==> src/rtl/seq_latch_array.sv <==
// Bank of independent clocked NOR-latch models (SR, D enable-high, D enable-low)
// with a per-channel settle filter, forbidden-state tracking and sticky error flags.
module seq_latch_array #(
  parameter int CHANNELS = 4,
  parameter int SETTLE   = 3
) (
  input  logic                  clk,
  input  logic                  rst,
  input  logic [2*CHANNELS-1:0] mode,
  input  logic [CHANNELS-1:0]   a,
  input  logic [CHANNELS-1:0]   b,
  input  logic                  err_clr,
  output logic [CHANNELS-1:0]   q,
  output logic [CHANNELS-1:0]   p,
  output logic [CHANNELS-1:0]   busy,
  output logic [CHANNELS-1:0]   forbid_err,
  output logic [CHANNELS-1:0]   race_err
);

  localparam int CW = $clog2(SETTLE + 1);
  localparam logic [CW-1:0] CNT_MAX = CW'(SETTLE);

  typedef enum logic [1:0] {REQ_HOLD, REQ_SET, REQ_RESET, REQ_FORBID} req_e;
  typedef enum logic [1:0] {ST_STABLE, ST_PENDING, ST_FORBID} state_e;

  req_e              last_req_q [CHANNELS];
  req_e              last_req_d [CHANNELS];
  req_e              comm_q     [CHANNELS];
  req_e              comm_d     [CHANNELS];
  state_e            state_q    [CHANNELS];
  state_e            state_d    [CHANNELS];
  logic [CW-1:0]     cnt_q      [CHANNELS];
  logic [CW-1:0]     cnt_d      [CHANNELS];
  logic [CHANNELS-1:0] q_mem_q, q_mem_d, q_q, q_d, p_q, p_d;
  logic [CHANNELS-1:0] forbid_q, forbid_d, race_q, race_d;

  function automatic req_e decode(input logic [1:0] m, input logic ai, input logic bi);
    req_e r;
    r = REQ_HOLD;
    case (m)
      2'b00:   r = ({ai, bi} == 2'b10) ? REQ_SET :
                   ({ai, bi} == 2'b01) ? REQ_RESET :
                   ({ai, bi} == 2'b11) ? REQ_FORBID : REQ_HOLD;
      2'b01:   r = bi  ? (ai ? REQ_SET : REQ_RESET) : REQ_HOLD;
      2'b10:   r = !bi ? (ai ? REQ_SET : REQ_RESET) : REQ_HOLD;
      default: r = REQ_HOLD;
    endcase
    return r;
  endfunction

  always_ff @(posedge clk) begin
    if (rst) begin
      for (int c = 0; c < CHANNELS; c++) begin
        last_req_q[c] <= REQ_HOLD;
        comm_q[c]     <= REQ_HOLD;
        state_q[c]    <= ST_STABLE;
        cnt_q[c]      <= CNT_MAX;
      end
      q_mem_q  <= '0;
      q_q      <= '0;
      p_q      <= '1;
      forbid_q <= '0;
      race_q   <= '0;
    end else begin
      last_req_q <= last_req_d;
      comm_q     <= comm_d;
      state_q    <= state_d;
      cnt_q      <= cnt_d;
      q_mem_q    <= q_mem_d;
      q_q        <= q_d;
      p_q        <= p_d;
      forbid_q   <= forbid_d;
      race_q     <= race_d;
    end
  end

  always_comb begin
    last_req_d = last_req_q;
    comm_d     = comm_q;
    state_d    = state_q;
    cnt_d      = cnt_q;
    q_mem_d    = q_mem_q;
    q_d        = q_q;
    p_d        = p_q;
    forbid_d   = forbid_q & ~{CHANNELS{err_clr}};
    race_d     = race_q & ~{CHANNELS{err_clr}};
    for (int c = 0; c < CHANNELS; c++) begin
      req_e req_c;
      req_c = decode(mode[2*c +: 2], a[c], b[c]);
      if (req_c != last_req_q[c]) begin
        last_req_d[c] = req_c;
        cnt_d[c]      = CW'(1);
      end else if (cnt_q[c] != CNT_MAX) begin
        cnt_d[c] = cnt_q[c] + CW'(1);
      end
      // Commit on the SETTLE-th consecutive sample; a saturated count re-commits idempotently.
      if (cnt_d[c] == CNT_MAX) begin
        comm_d[c] = last_req_d[c];
        case (last_req_d[c])
          REQ_SET:    begin q_d[c] = 1'b1; p_d[c] = 1'b0; q_mem_d[c] = 1'b1; end
          REQ_RESET:  begin q_d[c] = 1'b0; p_d[c] = 1'b1; q_mem_d[c] = 1'b0; end
          REQ_FORBID: begin q_d[c] = 1'b0; p_d[c] = 1'b0; forbid_d[c] = 1'b1; end
          default: begin
            if (comm_q[c] == REQ_FORBID) begin
              q_d[c] = q_mem_q[c];
              p_d[c] = ~q_mem_q[c];
            end
          end
        endcase
        if (comm_q[c] == REQ_FORBID && last_req_d[c] != REQ_FORBID)
          race_d[c] = 1'b1;
      end
      if (cnt_d[c] < CNT_MAX && last_req_d[c] != comm_d[c])
        state_d[c] = ST_PENDING;
      else if (comm_d[c] == REQ_FORBID)
        state_d[c] = ST_FORBID;
      else
        state_d[c] = ST_STABLE;
    end
  end

  always_comb begin
    busy = '0;
    for (int c = 0; c < CHANNELS; c++)
      busy[c] = (state_q[c] == ST_PENDING);
  end

  assign q          = q_q;
  assign p          = p_q;
  assign forbid_err = forbid_q;
  assign race_err   = race_q;

endmodule
==> config.mk <==
export PLATFORM = ihp-sg13g2
export DESIGN_NAME = seq_latch_array
export DESIGN_NICKNAME = d
export VERILOG_FILES = /design/src/rtl/seq_latch_array.sv
export SDC_FILE = /design/constraint.sdc
export NUM_CORES = 1
export LEC_CHECK = 0
export ABC_AREA = 1
export CELL_PAD_IN_SITES_DETAIL_PLACEMENT = 1
export CELL_PAD_IN_SITES_GLOBAL_PLACEMENT = 2
export CORE_AREA = 18 18 171 114
export DETAILED_ROUTE_END_ITERATION = 7
export DIE_AREA = 0 0 189 132
export DONT_BUFFER_PORTS = 1
export GPL_ROUTABILITY_DRIVEN = 1
export HOLD_SLACK_MARGIN = 0.15
export MAX_ROUTING_LAYER = Metal4
export PLACE_DENSITY_LB_ADDON = 0.12
export SYNTH_ARGS = -nofsm -noshare
export SYNTH_HDL_FRONTEND = slang
export SYNTH_SLANG_ARGS = --single-unit
==> constraint.sdc <==
create_clock -name clk -period 1.15 [get_ports clk]
set_input_delay 0.1725 -clock clk [delete_from_list [all_inputs] [get_ports clk]]
set_output_delay 0.1725 -clock clk [all_outputs]
set_load 0.02 [all_outputs]
# [Yosys cells after proc, flatten, opt, wreduce, memory -nomap -nowiden]
# Cells that the tools add are included.
[word_totals] register_bits=52 in_bits=19 elab_cells=249
[op_classes] eq_ne=64 add_sub_neg=4 bitwise=7 magnitude_cmp=4 reduce_logical=48 n_mux=88
[ops] operator="$mux 2" count=44
[ops] operator="$eq 2x2->1 const B" count=32
[ops] operator="$eq 2x1->1 const B" count=16
[ops] operator="$mux 1" count=28
[ops] operator="$pmux 1 s2" count=12
[ops] operator="$pmux 2 s3" count=4
[ops] operator="$reduce_and 2->1" count=12
[ops] operator="$reduce_bool 3->1" count=8
[ops] operator="$reduce_or 2->1" count=12
[ops] operator="$ne 2x2->1" count=8
[ops] operator="$ne 2x2->1 const B" count=8
[ops] operator="$add 2x1->2 const B" count=4
[ops] operator="$and 4x4->4" count=2
[ops] operator="$logic_and 1x1->1" count=8
[ops] operator="$logic_not 2->1" count=4
[ops] operator="$lt 2x2->1 const B" count=4
[ops] operator="$reduce_bool 2->1" count=4
[ops] operator="$not 1->1" count=4
[ops] operator="$not 4->4" count=1

# [Depth between registers and ports, before layout]
# Gate-level depths: netlist of run 1.
[logic_depth] depth_word=12 mapped_depth=12 mapped_depth_nobuf=12

# [Worst setup path before layout of run 1]
# No wires, ideal clock.
[synth_timing] kind="input -> register" from="input port mode[2]" to="register state_q[5] in the netlist's numbering" stages=9 setup_slack_ps=7 t_required_ps=1029 t_arrival_ps=1022 path_cell_list="inv_1 -> nand2_1 -> o21ai_1 -> nand2_2 -> xnor2_1 -> nand3_1 -> nand2_1 -> nand3_1 -> nor2_1"
[synth_via] elab_chain_cells=9
[synth_lines] element="from (decl)" line_no="9" source="input logic [2*CHANNELS-1:0] mode,"
[synth_lines] element="$eq 2x2->1 (tied with other cells)" line_no="40" source="case (m)"
[synth_lines] element="$pmux 2 s3 (*)" line_no="40"
[synth_lines] element="$ne 2x2->1" line_no="90" source="if (req_c != last_req_q[c]) begin"
[synth_lines] element="$mux 2" line_no="90"
[synth_lines] element="$eq 2x2->1" line_no="97" source="if (cnt_d[c] == CNT_MAX) begin"
[synth_lines] element="$mux 2" line_no="97"
[synth_lines] element="$ne 2x2->1" line_no="113" source="if (cnt_d[c] < CNT_MAX && last_req_d[c] != comm_d[c])"
[synth_lines] element="$logic_and 1x1->1" line_no="113"
[synth_lines] element="$reduce_or 2->1 (no source line)"
[synth_lines] element="to (signal assigned)" line_no="67" source="state_q <= state_d;"
[synth_lines] element="to (decl)" line_no="30" source="state_e state_q [CHANNELS];"
# Mark *: on every way between the ends. The rest lies on a longest branch, timed or not.
# A chain may end at the register's enable or synchronous reset.

# [Worst setup path in the final report of run 1]
[layout_timing] from="input port mode[6]" to="register last_req_q[1] in the netlist's numbering"
[layout_via] elab_chain_cells=4
[layout_lines] element="$eq 2x2->1 (tied with other cells)" line_no="40"
[layout_lines] element="$pmux 2 s3 (*)" line_no="40"
[layout_lines] element="$ne 2x2->1" line_no="90"
[layout_lines] element="$mux 2 (*)" line_no="90"
[layout_lines] element="to (signal assigned)" line_no="65" source="last_req_q <= last_req_d;"
[layout_lines] element="to (decl)" line_no="26" source="req_e last_req_q [CHANNELS];"
# Marks and branches as above.

==> flow_summary.ini, run 1 <==
[logic_synthesis]
ys_dominant_reg_cell = dfrbpq_1
synth_area_sq_mm = 0.00498
ys_warn_count = 1
ys_seq_area_share_pct = 51.2
synth_cells = 343
synth.ff_latch_count = 52
synth.distinct_cells = 27
syn_avg_cell_area_sq_um = 14.5

[placement]
place_hpwl_um = 7300
gp_congestion = 0.607
io_buffers = 0
pre_cts_slack_ns = -0.0611
placed_area_sq_mm = 0.00554

[sta]
post-route-period-util_pct = 94.6
setup_viol = 0
period_minus_slack_ns = 1.09
tightest_slew_ns = 0.238
hold_viol = 0
relSlewSlack_pct = 90.5
fmax_ghz = 0.919
rsz0062_at_grt = false
holdWs_ns = 0.164
finalSetupTns_ns = 0
finalWorstSetupSlack_ns = 0.0623
drv_fanout = 0
finalMaxSlewViolations = 0
clock-skew-final_ns = 0.00503

[cts]
clock-sinks = 52
cts.clk_slew.worst_paths_ns = 0.03
cts_root_buf = buf_8
h-tree-depth = 3
clk_latency_ns = 0.18
numCtsBuffers = 9
cts_tree = built
clockBufferDepth = 2

[worst_setup_path]
crit_type = input pin to register
worst_setup_path_end_kind = register
crit_path_start_kind = input pin
crit_path_max_incr_delay_ns = 0.37
path_cells = inv_1 -> nand3_1 -> o21ai_1 -> nand2_2 -> buf_1 -> buf_1 -> nor2_1 -> dlygate4sd3_1
worst_path_most_repeated_cell = buf_1
cp_max_fo = 4
worstPathRequired_ns = 1.21
cp.arrival_ns = 1.15
slowest_stage = dlygate4sd3_1

[cells_and_area]
antenna_cells = 0
utilization_pct = 41.1
final_net_count = 466
drive_above_1_share_pct = 6.68
fill_cells = 1082
final_area_sq_mm = 0.00593
final_common_cell = nand2_1
syn2layout_area_growth_pct = 19.1
layout_common_cells = nand2_1 (85), dfrbpq_1 (52), tiehi (52), inv_1 (39), buf_1 (39)

[pwr]
switchingPower_uw = 797
p_clk_share_pct = 25.3
internal-power_uw = 3320
ir_drop_uv = 19700
power_density_mw_per_mm2 = 694
p_comb_share_pct = 11.6
pwr-share-seq_pct = 63.2
netSwitchingFraction_pct = 19.4
p_leak_uw = 0.507

[global_route]
grt_max_degree = 25
grt_antenna_before_repair = 0
grt_overflow = 0
grt_pass1_wl_um = 15300
grt_pass1_vias = 2575
grt_util_all_layers_pct = 7.47

[drt]
route.final.wire_length_um = 9520
drtPass1Iterations = 4
drtIter0Drc = 76
drc_errors = 0
vias = 2335
wl_per_cell_um = 21.2
vias_per_cell = 5.20
ant_nets = 0

[die]
die_y_um = 132
pin_count = 39
core_sq_mm = 0.0144
taps = 0
dieWidth_um = 189
core.rowCount = 25
die_area_sq_mm = 0.0249
start_util_pct = 34.5

[status]
status = finished clean

[run]
cap_violations = 0

[min_path]
hold_class = input pin to register
flip-flops by register name (all words and copies together) (netlist names):
signal and cells:
cnt_q 8, comm_q 8, forbid_err 4, last_req_q 8
p 4, q 4, q_mem_q 4, race_err 4
state_q 8
per-stage QoR:
step / instances / power (uW)
after floorplan: 394 / 2940
after global placement: 422 / 3060
after detailed placement: 422 / 3070
after CTS: 441 / 4140
after global routing: 449 / 4300
final: 449 / 4120
repair_timing:
action | in CTS | in global routing
hold endpoints to repair | 29 | 0
hold buffers | 6 | 0
setup buffers | 0 | 4
gates resized for setup | 0 | 0
setup endpoints to repair | 0 | 1
worst max-delay path, delay by kind of cell:
| kind | cells | cell delay, ns |
|---|---|---|
| buffers and inverters | 4 | 0.63 |
| and+or+nand+nor | 3 | 0.25 |
| AOI/OAI and AO/OA | 1 | 0.10 |
layer usage:
layer   vias up  track usage (%)  wire, um
Metal5        -                -         0
Metal4        0                0        32
Metal3       14             9.16      4380
Metal2     1025             12.7      5110
Metal1     1296                -         -
layout make-up:
class | count | area, sq um | share of cell area (%)
Sequential cell | 52 | 2550 | 43.0
Multi-Input combinational cell | 246 | 2150 | 36.2
Timing Repair Buffer | 48 | 408 | 6.88
Tie cell | 52 | 377 | 6.36
Inverter | 38 | 216 | 3.64
Clock buffer | 9 | 212 | 3.58
Clock inverter | 4 | 21.8 | 0.367
worst paths after layout:
check | slack, ns | depth (start not counted) | startpoint | to
hold / removal | 0.16 | 3 | mode[2] | forbid_err[1]
hold reg to reg | 0.28 | 1 | cnt_q[0] | cnt_q[0]
setup / recovery | 0.06 | 8 | mode[6] | last_req_q[1]
setup reg to reg | 0.17 | 8 | last_req_q[7] | p[0]
synthesized netlist by cell type (4+ instances only):
cell type | count | share of area [%]
nand2b_1 | 9 | 1.6
nor2b_1 | 10 | 1.8
nand4_1 | 8 | 1.7
buf_1 | 5 | 0.73
nor2_1 | 33 | 4.8
nand3_1 | 26 | 4.7
nor2_2 | 4 | 0.87
o21ai_1 | 15 | 2.7
xnor2_1 | 8 | 2.3
a21oi_1 | 25 | 4.6
dfrbpq_1 | 52 | 51
nand2_1 | 85 | 12
nand2_2 | 8 | 1.7
inv_1 | 35 | 3.8
cell families (layout without fill, tap and decap cells):
group | after synthesis | after routing | share of synthesized area, %
simple gates | 195 | 195 | 32.6
other cells | 1 | 52 | 0.146
buf+inv | 44 | 99 | 5.54
compound gates | 41 | 41 | 7.58
xor+xnor | 10 | 10 | 2.92
flops | 52 | 52 | 51.2
power groups by stage:
stage                     Clock, uW  Combinational [uW]  Sequential, uW
after detailed placement          0                 443            2630
after floorplan                   0                 332            2610
after global placement            0                 438            2620
after global routing           1140                 544            2610
final                          1040                 476            2600
after CTS                      1080                 465            2600
No activity file was read; power rests on OpenSTA's default activity.
==> inputs of run 2 (changes only) <==
--- a/config.mk
+++ b/config.mk
@@ -8,9 +8,9 @@
 export ABC_AREA = 1
 export CELL_PAD_IN_SITES_DETAIL_PLACEMENT = 1
 export CELL_PAD_IN_SITES_GLOBAL_PLACEMENT = 2
-export CORE_AREA = 18 18 171 114
+export CORE_AREA = 18 18 186 122
 export DETAILED_ROUTE_END_ITERATION = 7
-export DIE_AREA = 0 0 189 132
+export DIE_AREA = 0 0 204 140
 export DONT_BUFFER_PORTS = 1
 export GPL_ROUTABILITY_DRIVEN = 1
 export HOLD_SLACK_MARGIN = 0.15
==> run 2 against run 1 <==
  * Non-clock buffer count up 5
  * First-iteration DRC count is 22% higher
  * Clock skew down 0.0016 ns
  * Total power grew 0.37%
  * Combinational power up 1%
  * Via count decreased by 0.30%
  * Sequential share of layout area fell by 0.53 points
  * Count of clock-buffer cells in the layout unchanged
==> flow_summary.ini, run 2 (synthesized netlist as in run 1, its figures left out) <==
[status]
status = finished clean

[sta]
finalSetupTns_ns = 0
finalMaxSlewViolations = 0
post-route-period-util_pct = 93.3
tightest_slew_ns = 0.228
fmax_ghz = 0.932
setup_viol = 0
drv_fanout = 0
period_minus_slack_ns = 1.07
holdWs_ns = 0.177
hold_viol = 0
relSlewSlack_pct = 90.9
clock-skew-final_ns = 0.00346

[cells_and_area]
utilization_pct = 35.1
final_common_cell = nand2_1
stdcell_count = 454
final_net_count = 471
layout_common_cells = nand2_1 (85), dfrbpq_1 (52), tiehi (52), buf_1 (41), inv_1 (39)
drive_above_1_share_pct = 6.61
syn2layout_area_growth_pct = 20.6
antenna_cells = 0

[cts]
clock-sinks = 52
numCtsBuffers = 9
clk_latency_ns = 0.18
cts_tree = built
cts_resized = 0
h-tree-depth = 3
clockBufferDepth = 2
cts.clk_slew.worst_paths_ns = 0.03
cts_root_buf = buf_8

[drt]
wl_metal2_um = 5140
wl_metal4_um = 58
top_layer = Metal4
wl_metal3_um = 4570
route.final.wire_length_um = 9760
vias = 2328
drc_errors = 0
vias_per_cell = 5.13
drtIter0Drc = 93
drtPass1Iterations = 4
wl_per_cell_um = 21.5
ant_nets = 0

[global_route]
grt_antenna_before_repair = 0
grt_overflow = 0
grt_pass1_wl_um = 15300
grt_util_all_layers_pct = 6.66
grt_pass1_vias = 2485
grt_max_degree = 22

[placement]
gp_congestion = 0.582
io_buffers = 0
place_hpwl_um = 7280
dp_cells = 425

[worst_setup_path]
slowest_stage = dlygate4sd3_1
cp_max_fo = 5
crit_type = input pin to register
crit_path_max_incr_delay_ns = 0.37
worst_setup_path_end_kind = register
path_cells = inv_1 -> nand3_1 -> o21ai_1 -> nand2_2 -> buf_4 -> buf_1 -> nor2_1 -> dlygate4sd3_1
worstPathRequired_ns = 1.21
cp.arrival_ns = 1.14
crit_path_start_kind = input pin

[die]
die_y_um = 140
taps = 0
dieWidth_um = 204
start_util_pct = 29.1
core_sq_mm = 0.0171
die_area_sq_mm = 0.0286
pin_count = 39
core.rowCount = 27

[run]
cap_violations = 0

[pwr]
power_uw = 4130
power_density_mw_per_mm2 = 688
p_leak_uw = 0.671
ir_drop_uv = 5650

[min_path]
hold_class = input pin to register
## run 2: changes by cell type in the layout (fill, tap and decap cells not counted), sizes merged
cell and change:
buf +2, dlygate4sd3 +3
## run 2: report_power, final
group	switching, uW	internal, uW	total (uW)
Clock	463	587	1050
Combinational	286	196	482
Sequential	57.7	2540	2600
Total	807	3320	4130
## run 2: layer usage
metal / vias up / track usage, %
Metal5: - / -
Metal1: 1309 / -
Metal3: 16 / 8.31
Metal4: 0 / 0
Metal2: 1003 / 11.1
## run 2: final timing paths
path	slack (ns)	to	startpoint	cells past startpoint
worst min register to register	0.28	cnt_q[0]	cnt_q[0]	1
worst min-delay path	0.18	forbid_err[1]	mode[2]	3
worst max-delay path	0.08	last_req_q[1]	mode[6]	8
worst max register to register	0.15	race_err[0]	last_req_q[7]	7
## run 2: final cells by class
class,instances,area (sq um)
inverters,38,216
flip-flops and latches,52,2550
multi-input cells,246,2150
repair buffers,53,483
clock buffers,9,212
fillers,1272,11100
tie cells,52,377
clock inverters,4,21.8
## run 2: through the flow
step	cell area, sq um	worst slack (ns)
4_1_cts	5950	0.112
3_3_place_gp	5570	-0.0357
5_1_grt	6000	-0.0175
2_1_floorplan	5350	0.00691
3_5_place_dp	5570	-0.0582
6_report	6000	0.0767
## run 2: worst max-delay path: cells and delay by family
family / cells / cell delay (ns)
buffers and inverters: 4 / 0.63
AOI/OAI and AO/OA: 1 / 0.10
and+or+nand+nor: 3 / 0.24
## run 2: repair_timing
| action | in CTS | in global routing |
|---|---|---|
| endpoints found under the setup margin | 0 | 1 |
| setup buffers | 0 | 3 |
| endpoints found under the hold margin | 29 | 0 |
| hold buffers | 9 | 0 |
==> inputs of run 3 (changes only) <==
--- a/config.mk
+++ b/config.mk
@@ -9,6 +9,7 @@
 export CELL_PAD_IN_SITES_DETAIL_PLACEMENT = 1
 export CELL_PAD_IN_SITES_GLOBAL_PLACEMENT = 2
 export CORE_AREA = 18 18 186 122
+export CTS_BUF_LIST = sg13g2_buf_16
 export DETAILED_ROUTE_END_ITERATION = 7
 export DIE_AREA = 0 0 204 140
 export DONT_BUFFER_PORTS = 1
==> run 3 against run 2 <==
  * Sequential power is essentially flat
  * Total power is 16% higher
  * Global-route usage down 0.057 points
  * Flip-flop and latch count unchanged
  * Routed wire length is 0.10% higher
  * Largest cell class unchanged
==> flow_summary.ini, run 3 (synthesized netlist as in run 1, its figures left out) <==
[drt]
wl_metal3_um = 4520
ant_nets = 0
drtIter0Drc = 81
drtPass1Iterations = 4
wl_per_cell_um = 21.4
route.final.wire_length_um = 9770
wl_metal4_um = 22
vias = 2326
wl_metal2_um = 5230
drc_errors = 0
vias_per_cell = 5.10

[sta]
tightest_slew_ns = 0.237
clock-skew-final_ns = 0.00237
fmax_ghz = 0.920
relSlewSlack_pct = 90.5
finalSetupTns_ns = 0
setup_viol = 0
period_minus_slack_ns = 1.09
hold_viol = 0
post-route-period-util_pct = 94.5
drv_fanout = 0
finalMaxSlewViolations = 0
holdWs_ns = 0.195

[run]
cap_violations = 0

[worst_setup_path]
worstPathRequired_ns = 1.20
reg2reg_to = race_err[0]
cp_max_fo = 5
crit_path_max_incr_delay_ns = 0.37
cp_top_family = buffers and inverters
rrSetupSlack_ns = 0.15
worst_setup_path_end_kind = register
worst-path-stages = 8
reg2reg_depth = 6
startpoint = mode[6]
endpoint = last_req_q[1]
reg2reg_from = last_req_q[6]
cp.arrival_ns = 1.13
crit_buf_inv = 4
crit_type = input pin to register
slowest_stage = dlygate4sd3_1
path_cells = inv_1 -> nand3_1 -> o21ai_1 -> nand2_2 -> buf_4 -> buf_1 -> nor2_1 -> dlygate4sd3_1
crit_path_start_kind = input pin

[die]
core_sq_mm = 0.0171
core.rowCount = 27
taps = 0
die_y_um = 140
start_util_pct = 29.1
pin_count = 39
die_area_sq_mm = 0.0286
dieWidth_um = 204

[min_path]
hold_class = input pin to register

[cts]
cts_tree = built
cts.clk_slew.worst_paths_ns = 0.02
clk_latency_ns = 0.16
numCtsBuffers = 9
cts_root_buf = buf_16
clock-sinks = 52
clockBufferDepth = 2
h-tree-depth = 3

[pwr]
ir_drop_uv = 7330
p_leak_uw = 0.663
power_density_mw_per_mm2 = 771
power_uw = 4800

[status]
status = finished clean

[placement]
dp_cells = 425
gp_congestion = 0.582
io_buffers = 0
place_hpwl_um = 7280

[global_route]
grt_antenna_before_repair = 0
grt_pass1_vias = 2492
grt_pass1_wl_um = 15200
grt_util_all_layers_pct = 6.60
grt_overflow = 0
grt_max_degree = 22

[cells_and_area]
syn2layout_area_growth_pct = 25.1
stdcell_count = 456
layout_common_cells = nand2_1 (83), dfrbpq_1 (52), tiehi (52), buf_1 (43), inv_1 (39)
antenna_cells = 0
final_common_cell = nand2_1
final_net_count = 473
drive_above_1_share_pct = 7.24
==> run 3: changes by cell type in the layout (fill, tap and decap cells not counted), sizes merged <==
cell  before  now
buf       53   55
==> run 3: metal layers <==
layer   part of all wire, %  GRT usage, %  vias up
Metal4                 0.23             0        0
Metal5                    0             -        -
Metal1                    -             -     1310
Metal2                   53          11.3     1012
Metal3                   46          8.05        4
==> run 3: cell type report <==
class                      count  area [sq um]
clock buffer                   9           408
fill                        1258         10900
sequential                    52          2550
multi-input combinational    246          2160
inverter                      38           216
tie                           52           377
clock inverter                 4          21.8
timing repair buffer          55           497
==> run 3: worst min path at each step <==
| stage | start | end | cells past startpoint |
|---|---|---|---|
| after floorplan | rst | last_req_q[4] | 1 |
| after global routing | mode[2] | forbid_err[1] | 3 |
| after detailed placement | rst | forbid_err[1] | 1 |
| final | mode[2] | forbid_err[1] | 3 |
| after global placement | rst | race_err[3] | 1 |
| after CTS | mode[2] | forbid_err[1] | 3 |
==> run 3: what timing repair did <==
action | in CTS | in global routing
setup buffers | 0 | 5
hold endpoints to repair | 29 | 0
setup endpoints to repair | 0 | 4
gates resized for setup | 0 | 3
hold buffers | 9 | 0
==> run 3: worst register-to-register path, stage by stage, from the launching register on <==
cell and delay [ns]:
dfrbpq_1 0.17, xnor2_1 0.14, nand2_1 0.12, nor2_2 0.17
buf_1 0.13, nand2_1 0.06, a21oi_1 0.08
==> run 3: metrics by stage <==
stage                     setup slack (ns)  area, sq um  util [%]
after floorplan                    0.00691         5350         -
after global placement             -0.0357         5570      32.6
after detailed placement           -0.0582         5570      32.6
after CTS                           0.0946         6150      36.0
after global routing               -0.0287         6230      36.4
final                               0.0633         6230      36.4
==> run 3: report_power, final <==
group / total (uW) / switching (uW) / internal (uW)
Sequential: 2600 / 57.4 / 2550
Combinational: 490 / 290 / 200
Clock: 1710 / 557 / 1150
Total: 4800 / 904 / 3890
